<file path="config.mk">
export PLATFORM = asap7
export DESIGN_NAME = irq_controller
export DESIGN_NICKNAME = d
export VERILOG_FILES = /design/src/rtl/irq_controller.sv
export SDC_FILE = /design/constraint.sdc
export NUM_CORES = 1
export LEC_CHECK = 0
export BUFFER_PORTS_ARGS = -buffer_cell BUFx4_ASAP7_75t_R
export CAP_MARGIN = 25
export CORE_ASPECT_RATIO = 0.7
export CORE_MARGIN = 1
export CORE_UTILIZATION = 40
export CORNER = BC
export CTS_CLUSTER_DIAMETER = 50
export CTS_CLUSTER_SIZE = 16
export DETAILED_ROUTE_END_ITERATION = 12
export SLEW_MARGIN = 15
export SYNTH_ARGS = -nofsm -noshare
export SYNTH_HDL_FRONTEND = slang
export SYNTH_SLANG_ARGS = --single-unit
</file>
<file path="constraint.sdc">
# times in ps, capacitances in fF
create_clock -name clk -period 260 [get_ports clk]
set_input_delay 52 -clock clk [delete_from_list [all_inputs] [get_ports clk]]
set_output_delay 52 -clock clk [all_outputs]
set_load 2 [all_outputs]
</file>
<file path="src/rtl/irq_controller.sv">
// irq_controller: synchronises, latches, masks and prioritises interrupt sources into a single-cycle core pulse
module irq_controller #(
  parameter int NUM_SRC     = 8,
  parameter int SYNC_STAGES = 2,
  parameter int ID_W        = (NUM_SRC > 1) ? $clog2(NUM_SRC) : 1
) (
  input  logic               clk,
  input  logic               rst,
  input  logic [NUM_SRC-1:0] irq_src,
  input  logic [4:0]         reg_addr,
  input  logic [31:0]        reg_wdata,
  input  logic               reg_we,
  input  logic               reg_re,
  output logic [31:0]        reg_rdata,
  output logic               interrupt,
  output logic [ID_W-1:0]    active_id,
  output logic               in_service
);
  typedef enum logic [1:0] {S_IDLE, S_FIRE, S_SERVICE} state_t;
  state_t r_state, w_next;
  logic [NUM_SRC-1:0] r_sync [SYNC_STAGES];
  logic [NUM_SRC-1:0] r_hist, r_pend_edge, r_enable, r_mode;
  logic [NUM_SRC-1:0] w_sync, w_rise, w_pending, w_eligible, w_w1c, w_claim;
  logic               r_gie;
  logic [ID_W-1:0]    r_active_id, w_winner;
  logic [31:0]        r_rdata, w_rdata;
  logic [2:0]         w_idx;
  logic               w_eoi, w_unused;
  assign w_idx      = reg_addr[4:2];
  assign w_sync     = r_sync[SYNC_STAGES-1];
  assign w_rise     = w_sync & ~r_hist;
  assign w_pending  = (r_pend_edge & r_mode) | (w_sync & ~r_mode);
  assign w_eligible = w_pending & r_enable & {NUM_SRC{r_gie}};
  assign w_w1c      = (reg_we && w_idx == 3'd3) ? reg_wdata[NUM_SRC-1:0] & r_mode : '0;
  assign w_claim    = (r_state == S_FIRE) ? NUM_SRC'(1) << r_active_id : '0;
  assign w_eoi      = reg_we && w_idx == 3'd5 && reg_wdata[ID_W-1:0] == r_active_id;
  assign w_unused   = &{1'b0, reg_wdata, reg_addr[1:0]};
  assign w_rdata = w_idx == 3'd0 ? {31'b0, r_gie} :
                   w_idx == 3'd1 ? 32'(r_enable) :
                   w_idx == 3'd2 ? 32'(r_mode) :
                   w_idx == 3'd3 ? 32'(w_pending) :
                   w_idx == 3'd4 ? {in_service, {(31-ID_W){1'b0}}, r_active_id} : '0;
  always_comb begin
    w_winner = '0;
    for (int i = NUM_SRC-1; i >= 0; i--)
      if (w_eligible[i]) w_winner = ID_W'(i);
  end
  always_comb begin
    w_next = r_state;
    w_next = r_state == S_IDLE ? (|w_eligible ? S_FIRE : S_IDLE) :
             r_state == S_FIRE ? S_SERVICE : (w_eoi ? S_IDLE : S_SERVICE);
  end
  always_ff @(posedge clk or posedge rst) begin
    if (rst) begin
      r_sync      <= '{default: '0};
      r_hist      <= '0;
      r_pend_edge <= '0;
      r_enable    <= '0;
      r_mode      <= '0;
      r_gie       <= 1'b0;
      r_rdata     <= '0;
      r_state     <= S_IDLE;
      r_active_id <= '0;
    end else begin
      r_sync[0] <= irq_src;
      for (int s = 1; s < SYNC_STAGES; s++) r_sync[s] <= r_sync[s-1];
      r_hist <= w_sync;
      // a fresh rise wins over a same-cycle W1C or claim
      r_pend_edge <= (r_pend_edge & ~w_w1c & ~w_claim) | (w_rise & r_mode);
      if (reg_we && w_idx == 3'd0) r_gie <= reg_wdata[0];
      if (reg_we && w_idx == 3'd1) r_enable <= reg_wdata[NUM_SRC-1:0];
      if (reg_we && w_idx == 3'd2) r_mode <= reg_wdata[NUM_SRC-1:0];
      if (reg_re) r_rdata <= w_rdata;
      r_state <= w_next;
      if (r_state == S_IDLE && |w_eligible) r_active_id <= w_winner;
    end
  end
  assign interrupt  = r_state == S_FIRE;
  assign in_service = r_state == S_SERVICE;
  assign active_id  = r_active_id;
  assign reg_rdata  = r_rdata;
endmodule
</file>
==> flow_metrics.env, run 1 <==
export IMPL_status="finished, final reports clean"
export IMPL_cts_tree="built"
export IMPL_yosysMostFrequentCell="DFFASRHQNx1"
export IMPL_r2r_start="r_gie$_DFFE_PP0P_"
export IMPL_grt_pass1_vias=2907
export IMPL_initialDrtViolationCount=65
export IMPL_die_x_um=14.94
export IMPL_worstHoldEndpoint="r_sync[8]$_DFF_PP0_"
export IMPL_pre_cts_ws_ps=27.63
export IMPL_path_clk_slew_ps=16
export IMPL_seq_area_frac_synth_pct=50.96
export IMPL_crit_arrival_ps=246
export IMPL_initial_core_util_pct=40.75
export IMPL_first_pass_iters=2
export IMPL_final_cell_area_um2=55.52
export IMPL_cts_sinks=63
export IMPL_core_um2=115.0
export IMPL_ant_nets=0
export IMPL_power_density_mw_per_mm2=19450
export IMPL_ioPinCount=86
export IMPL_fin_crit_sh_pct=82.21
export IMPL_period_needed_ps=213.8
export IMPL_fill_cells=655
export IMPL_fin_skew_ps=2.768
export IMPL_yosysTopAreaCellShare_pct=50.96
export IMPL_wl_m4_um=87
export IMPL_wl_m3_um=410
export IMPL_rows=33
export IMPL_cts_hold_buf=0
export IMPL_grt_usage_pct=7.011
export IMPL_fin_ws_ps=46.25
export IMPL_synth_area_leaders="DFFASRHQNx1 51%, NAND2x1 4.9%, OA21x2 4.8%"
export IMPL_root_buffer="BUFx4"
export IMPL_finalWirelength_um=928
export IMPL_placed_area_um2=53.55
export IMPL_numCtsBuffers=9
export IMPL_setup_viol=0
export IMPL_regToRegEndpoint="active_id[0]$_DFFE_PP0P_"
export IMPL_relSlewSlack_pct=74.31
export IMPL_gp_congestion=0.5499
export IMPL_wl_m2_um=393
export IMPL_hold_violations=0
export IMPL_diodes=0
export IMPL_yosysWarnings=1
export IMPL_hold_path_class="in -> reg"
export IMPL_clock_fmax_mhz=4678
export IMPL_num_vias=3238
export IMPL_maxCapViolCount=0
export IMPL_ys_flop_type="DFFASRHQNx1"
export IMPL_finalPower_mw=1.080
export IMPL_ff_latch_area_um2=23.88
export IMPL_yosysTopAreaCell="DFFASRHQNx1"
export IMPL_synth_seq_cells=63
export IMPL_worst_pin_slew_ps=82.22
export IMPL_critPathKind="reg -> reg"
export IMPL_design_die_area_um2=165.1
export IMPL_post_cts_setup_buffers=0
export IMPL_multi_input_area_um2=17.74
export IMPL_viasPerCell=6.568
export IMPL_synth_cells=324
export IMPL_dieHeight_um=11.06
export IMPL_grt_ovfl_total=0
export IMPL_ir_drop_v=0.003967
export IMPL_cts_buffer_depth=2
export IMPL_required_ps=292
export IMPL_netlist_top_cells_count="63 x DFFASRHQNx1, 51 x INVx1, 26 x BUFx2, 26 x NAND2x1"
export IMPL_htree_levels=3
export IMPL_min_from="irq_src[0]"
export IMPL_rr_worst_depth=7
export IMPL_rsz0062_at_grt="no"
export IMPL_holdPathStages=1
export IMPL_leakage_nw=25.26
export IMPL_grt_max_degree=33
export IMPL_drcViolationCount=0
export IMPL_wl_per_cell_um=1.882
export IMPL_syn_area_um2=46.86
export IMPL_synth_distinct_cells=32
export IMPL_worstSetupEndpointType="register"
export IMPL_drive_gt1_share_pct=26.46
export IMPL_grt_first_pass_wirelength_um=1439
export IMPL_worstSkewPairLatency_ps=46
export IMPL_hpwl_um=694.2
export IMPL_synthArstFlopShare_pct=100.0
export IMPL_slew_violations=0
export IMPL_syn_area_per_cell_um2=0.1446
export IMPL_fin_nets=471
export IMPL_setup_tns_ps=0
export IMPL_area_growth_syn_to_layout_pct=18.48
export IMPL_rrSetupSlack_ps=46
export IMPL_worst_path_max_fanout=8
export IMPL_ctsResizeCount=0
export IMPL_start_kind="register"
export IMPL_portBuffers=36
[how the worst max path moves through the flow]
stage | from | endpoint | slack, ps | cells after the start
2_1_floorplan | reg_addr[2] | r_mode[7]$_DFFE_PP0P_ | 63 | 7
3_3_place_gp | reg_addr[2] | r_pend_edge[6]$_DFF_PP0_ | 30 | 7
3_5_place_dp | reg_addr[2] | r_pend_edge[2]$_DFF_PP0_ | 28 | 7
4_1_cts | active_id[2]$_DFFE_PP0P_ | active_id[2] | 48 | 2
5_1_grt | r_gie$_DFFE_PP0P_ | active_id[0]$_DFFE_PP0P_ | 42 | 7
6_report | r_gie$_DFFE_PP0P_ | active_id[0]$_DFFE_PP0P_ | 46 | 7
[sequential cells by signal, summed over array words and instances (netlist names)]
name,cells
r_gie,1
active_id,3
w_sync,8
r_pend_edge,8
r_hist,8
r_sync,8
reg_rdata,9
r_mode,8
r_enable,8
r_state,2
[metal layers]
metal	track usage, %	part of all wire (%)
M4	3.098	9.4
M5	2.307	3.8
M6	0	0
M7	0	0
M3	12.32	44
M2	16.98	42
[cell type report]
class	count	share of cell area [%]
tap	66	3.466
inverter	51	4.044
clock inverter	1	0.1576
timing repair buffer	39	7.195
multi-input combinational	172	31.96
sequential	63	43.01
tie	86	6.775
clock buffer	15	3.388
[metrics by stage]
step	cells	util [%]	hold slack, ps
global placement	477	46.57	31.05
global route	493	48.28	4.873
floorplan	408	-	30.83
finish	493	48.28	8.615
detailed placement	477	46.57	31.05
CTS	493	48.28	7.492
[logic make-up (layout without fill, tap and decap cells)]
kind of cell,after synthesis,in the layout,share of synthesized area [%]
simple gates,92,92,17.73
other cells,2,86,0.1867
flops,63,63,50.96
compound gates,77,77,19.10
buf+inv,87,106,10.98
xor+xnor,3,3,1.027
[layout by cell type, fill, tap and decap left out, types with 4 or more instances in the layout]
cell / instances
AO32x1: 9
OR3x1: 13
AND3x1: 8
OR4x1: 6
BUFx4: 45
OR2x2: 4
NAND2x1: 26
INVx1: 50
DFFASRHQNx1: 63
AOI21x1: 7
AO21x1: 13
AND2x2: 6
TIEHIx1: 63
TIELOx1: 23
AOI211x1: 5
OA21x2: 22
OA211x2: 10
AND4x1: 4
NOR2x1: 22
[power by group]
group	switching, mW	internal [mW]	leakage [nW]
clock	0.132	0.180	1.60
combinational	0.154	0.169	16.1
sequential	0.0671	0.378	7.60
[critical path, cell delays in order, from the launching register on]
cell,delay [ps]
DFFASRHQNx1,50
BUFx3,26
NOR2x2,10
OA211x2,30
OR4x1,34
OA21x2,25
NOR2x1,9
AO21x2,13
(Power assumes the default switching activity.)
==> inputs of run 2 (changes only) <==
- ABC_AREA: not set -> 1
- clock period: 260 -> 220 ps (I/O delays scaled with it)
==> flow_metrics.env, run 2 <==
export IMPL_yosysMostFrequentCell="DFFASRHQNx1"
export IMPL_fill_cells=675
export IMPL_period_needed_ps=202.2
export IMPL_portBuffers=36
export IMPL_grt_pass1_vias=3052
export IMPL_relSlewSlack_pct=77.23
export IMPL_root_buffer="BUFx4"
export IMPL_netlist_top_cells_count="63 x DFFASRHQNx1, 62 x INVx1, 42 x NOR2x1, 26 x AO21x1, 25 x BUFx2"
export IMPL_maxCapViolCount=0
export IMPL_regToRegEndpoint="active_id[1]$_DFFE_PP0P_"
export IMPL_diodes=0
export IMPL_grt_max_degree=29
export IMPL_grt_usage_pct=7.353
export IMPL_worst_pin_slew_ps=72.85
export IMPL_hpwl_um=756.2
export IMPL_ir_drop_v=0.006362
export IMPL_dieHeight_um=11.25
export IMPL_drcViolationCount=0
export IMPL_rr_worst_depth=7
export IMPL_gp_congestion=0.5730
export IMPL_yosysTopAreaCell="DFFASRHQNx1"
export IMPL_cts_tree="built"
export IMPL_fin_crit_sh_pct=91.92
export IMPL_power_density_mw_per_mm2=21960
export IMPL_status="finished, final reports clean"
export IMPL_worst_path_max_fanout=5
export IMPL_setup_viol=0
export IMPL_synthArstFlopShare_pct=100.0
export IMPL_post_cts_setup_buffers=0
export IMPL_initialDrtViolationCount=87
export IMPL_pre_cts_ws_ps=34.19
export IMPL_final_cell_area_um2=58.48
export IMPL_yosysTopAreaCellShare_pct=48.82
export IMPL_hold_ws_ps=13.10
export IMPL_htree_levels=3
export IMPL_setup_tns_ps=0
export IMPL_critPathKind="reg -> out"
export IMPL_fin_nets=514
export IMPL_crit_arrival_ps=158
export IMPL_rsz0062_at_grt="no"
export IMPL_dp_cells=512
export IMPL_area_growth_syn_to_layout_pct=19.55
export IMPL_die_x_um=15.22
export IMPL_leakage_nw=26.94
export IMPL_fin_skew_ps=3.063
export IMPL_final_cell_mix="63 x DFFASRHQNx1, 63 x TIEHIx1, 61 x INVx1, 45 x BUFx4, 42 x NOR2x1"
export IMPL_path_clk_slew_ps=15
export IMPL_start_kind="register"
export IMPL_min_from="irq_src[0]"
export IMPL_r2r_start="r_mode[6]$_DFFE_PP0P_"
export IMPL_core_um2=117.4
export IMPL_syn_area_um2=48.92
export IMPL_slew_violations=0
export IMPL_largest_reg_flops=9
export IMPL_holdPathStages=2
export IMPL_cts_buffer_depth=2
export IMPL_synth_area_leaders="DFFASRHQNx1 49%, NOR2x1 7.5%, INVx1 5.5%"
export IMPL_finalWirelength_um=966
export IMPL_rrSetupSlack_ps=38
export IMPL_initial_core_util_pct=41.67
export IMPL_rows=33
export IMPL_clock_fmax_mhz=4945
export IMPL_yosysWarnings=1
export IMPL_grt_first_pass_wirelength_um=1532
export IMPL_placed_area_um2=56.26
export IMPL_finalPower_mw=1.284
export IMPL_synth_cells=351
export IMPL_wl_per_cell_um=1.812
export IMPL_required_ps=176
export IMPL_viasPerCell=6.077
export IMPL_ioPinCount=86
export IMPL_hold_path_class="in -> reg"
export IMPL_fin_ws_ps=17.78
export IMPL_worstHoldEndpoint="r_sync[8]$_DFF_PP0_"
export IMPL_num_vias=3239
export IMPL_seq_area_frac_synth_pct=48.82
export IMPL_worstSkewPairLatency_ps=45
export IMPL_syn_area_per_cell_um2=0.1394
export IMPL_ys_flop_type="DFFASRHQNx1"
export IMPL_drive_gt1_share_pct=21.84
export IMPL_ant_nets=0
export IMPL_grt_ovfl_total=0
export IMPL_synth_seq_cells=63
export IMPL_hold_violations=0
export IMPL_synth_distinct_cells=31
export IMPL_utilization_pct=49.81
export IMPL_first_pass_iters=4
export IMPL_cts_sinks=63
export IMPL_final_cells=533
export IMPL_numCtsBuffers=9
export IMPL_design_die_area_um2=171.2
export IMPL_worstSetupEndpointType="primary output"
==> run 2: changes by cell type after synthesis, moves of 7 or more <==
cell,before,now
OA21x2,22,14
OAI22x1,0,9
BUFx3,7,0
AO21x1,13,26
OA211x2,10,0
OAI21x1,1,14
AO32x1,9,0
OR3x1,13,1
NOR2x1,22,42
INVx1,51,62
AND3x1,8,17
==> run 2: layout make-up <==
cell class	instances	area, um2	share of cell area (%)
tap	66	1.925	3.291
tie	86	3.762	6.432
sequential	63	23.88	40.84
multi-input combinational	187	19.39	33.16
clock buffer	13	1.633	2.792
inverter	70	3.222	5.510
timing repair buffer	48	4.666	7.978
==> run 2: cells by family after synthesis <==
family                    count (synthesis)  synth area share, %
and+or+nand+nor                          99                18.99
buffers and inverters                    99                11.36
AOI/OAI and AO/OA                        85                19.67
DFF                                      63                48.82
xor gates and xnor gates                  3               0.9836
other                                     2               0.1788
==> run 2: power breakdown <==
part           internal, mW  switching, mW
registers             0.448         0.0689
clock network         0.184          0.145
logic                 0.186          0.251
total                 0.819          0.465
==> run 2: worst max path at each step <==
| stage | startpoint | to | slack, ps | cells past startpoint |
|---|---|---|---|---|
| after floorplan | r_mode[6]$_DFFE_PP0P_ | active_id[1]$_DFFE_PP0P_ | 52 | 7 |
| after global placement | reg_addr[4] | r_pend_edge[4]$_DFF_PP0_ | 36 | 6 |
| after detailed placement | reg_addr[4] | r_pend_edge[4]$_DFF_PP0_ | 34 | 6 |
| after CTS | active_id[1]$_DFFE_PP0P_ | active_id[1] | 15 | 2 |
| after global routing | active_id[1]$_DFFE_PP0P_ | active_id[1] | 9 | 2 |
| final | active_id[0]$_DFFE_PP0P_ | active_id[0] | 18 | 2 |
==> run 2: per-layer routing <==
layer,vias up,global-route usage (%),routed length (um)
M1,1229,-,-
M2,1770,17.87,415
M3,199,13.27,419
M4,41,3.067,95
M5,0,2.058,36
M6,0,0,0
M7,-,0,0
==> run 2: what timing repair did <==
item                      in CTS  in global routing
hold buffers                   2                  6
hold endpoints to repair       2                  6
gates resized for setup        0                  0
==> run 2: worst max-delay path, stage by stage (launching register included) <==
cell         delay [ps]
DFFASRHQNx1          57
INVx1                28
BUFx4                27
==> inputs of run 3 (changes only) <==
- SETUP_SLACK_MARGIN: not set -> 40.0
==> flow_metrics.env, run 3 (synthesis results as in run 2) <==
export IMPL_status="finished, final reports clean"
export IMPL_initialDrtViolationCount=73
export IMPL_diodes=0
export IMPL_worstSkewPairLatency_ps=46
export IMPL_fin_skew_ps=3.071
export IMPL_rows=33
export IMPL_final_cell_area_um2=59.79
export IMPL_rrSetupSlack_ps=43
export IMPL_core_um2=117.4
export IMPL_grt_max_degree=29
export IMPL_wl_per_cell_um=1.806
export IMPL_first_pass_iters=3
export IMPL_drive_gt1_share_pct=24.58
export IMPL_ir_drop_v=0.006408
export IMPL_ant_nets=0
export IMPL_dieHeight_um=11.25
export IMPL_ioPinCount=86
export IMPL_hold_violations=0
export IMPL_root_buffer="BUFx4"
export IMPL_worstSetupEndpointType="register"
export IMPL_design_die_area_um2=171.2
export IMPL_slew_violations=0
export IMPL_rsz0062_at_grt="yes"
export IMPL_clock_fmax_mhz=5661
export IMPL_critPathKind="reg -> reg"
export IMPL_start_kind="register"
export IMPL_internal_power_mw=0.8576
export IMPL_htree_levels=3
export IMPL_setup_tns_ps=0
export IMPL_worst_path_max_fanout=4
export IMPL_largest_reg_flops=9
export IMPL_grt_pass1_vias=3093
export IMPL_grt_first_pass_wirelength_um=1553
export IMPL_setup_viol=0
export IMPL_pre_cts_ws_ps=34.19
export IMPL_netSwitchingFraction_pct=35.95
export IMPL_area_growth_syn_to_layout_pct=22.24
export IMPL_maxCapViolCount=0
export IMPL_initial_core_util_pct=41.67
export IMPL_fin_nets=527
export IMPL_clkPwrFrac_pct=24.7
export IMPL_crit_arrival_ps=209
export IMPL_final_cell_mix="63 x DFFASRHQNx1, 63 x TIEHIx1, 59 x INVx1, 43 x BUFx4, 41 x NOR2x1"
export IMPL_relSlewSlack_pct=77.77
export IMPL_comb_power_share_pct=37.9
export IMPL_portBuffers=36
export IMPL_cts_sinks=63
export IMPL_path_clk_slew_ps=15
export IMPL_finalWirelength_um=986
export IMPL_hpwl_um=756.2
export IMPL_p_seq_share_pct=37.4
export IMPL_fill_cells=675
export IMPL_fin_ws_ps=43.35
export IMPL_cts_tree="built"
export IMPL_gp_congestion=0.5730
export IMPL_period_needed_ps=176.7
export IMPL_required_ps=252
export IMPL_grt_usage_pct=7.440
export IMPL_hold_path_class="in -> reg"
export IMPL_p_sw_mw=0.4814
export IMPL_power_density_mw_per_mm2=22390
export IMPL_numCtsBuffers=9
export IMPL_drcViolationCount=0
export IMPL_placed_area_um2=56.26
export IMPL_num_vias=3308
export IMPL_die_x_um=15.22
export IMPL_grt_ovfl_total=0
export IMPL_cts_buffer_depth=2
export IMPL_leakage_nw=28.37
export IMPL_viasPerCell=6.059
export IMPL_fin_crit_sh_pct=80.30
export IMPL_worst_pin_slew_ps=71.13
run 3: cell types whose count changed in the layout (fill, tap and decap cells not counted):
cell    delta
NOR2x2     +1
BUFx3     +12
BUFx4f     +2
INVx2      +2
INVx1      -2
BUFx4      -2
NOR2x1     -1
BUFx6f     +1
run 3: area by class of cell:
class                   instances  area (um2)  share of cell area, %
tie cells                      86       3.762                  6.291
multi-input cells             187       19.45                  32.53
repair buffers                 61       5.890                  9.851
inverters                      70       3.251                  5.438
flip-flops and latches         63       23.88                  39.94
well taps                      66       1.925                  3.219
clock buffers                  13       1.633                  2.731
run 3: final timing paths:
path,from,endpoint,cells past startpoint
max,r_mode[7]$_DFFE_PP0P_,active_id[1]$_DFFE_PP0P_,7
min,irq_src[2],r_sync[10]$_DFF_PP0_,2
max reg2reg,r_mode[7]$_DFFE_PP0P_,active_id[1]$_DFFE_PP0P_,7
min reg2reg,r_sync[15]$_DFF_PP0_,w_sync[7]$_DFF_PP0_,1
max in group asynchronous,rst,reg_rdata[4]$_DFFE_PP0P_,3
min in group asynchronous,rst,r_sync[8]$_DFF_PP0_,2
run 3: through the flow:
step	total power, mW	hold slack (ps)	utilization, %	std cells
after floorplan	0.8738	30.83	-	435
after global placement	0.9568	31.00	47.93	512
after detailed placement	0.9608	31.18	47.93	512
after CTS	1.317	0.09188	49.99	534
after global routing	1.385	10.23	50.93	546
final	1.339	12.83	50.93	546
run 3: power by group through the flow:
stage          logic, mW  registers (mW)  clock network [mW]
2_1_floorplan      0.360           0.514                   0
3_3_place_gp       0.431           0.525                   0
3_5_place_dp       0.435           0.526                   0
4_1_cts            0.482           0.501               0.334
5_1_grt            0.533           0.506               0.347
6_report           0.507           0.501               0.331
run 3: worst max-delay path: stages, from the launching register on:
cell and delay, ps:
DFFASRHQNx1 59, NAND2x2 19, INVx1 9, NOR2x1 13
OAI21x1 12, OAI21x1 24, NAND3x1 14, NAND2x2 11
run 3: what timing repair did:
action	CTS	global route
setup buffers	7	6
cloned	0	0
pin swaps	0	3
gates resized for setup	2	5
endpoints found under the setup margin	6	6
hold endpoints to repair	2	6
hold buffers	2	6
run 3: layer usage:
metal	part of all wire (%)	GRT usage (%)	vias to the layer above	wire, um
M1	-	-	1255	-
M2	41	18.12	1793	408
M3	44	13.44	219	432
M4	11	3.067	41	108
M5	3.7	2.058	0	36
M6	0	0	0	0
M7	0	0	-	0
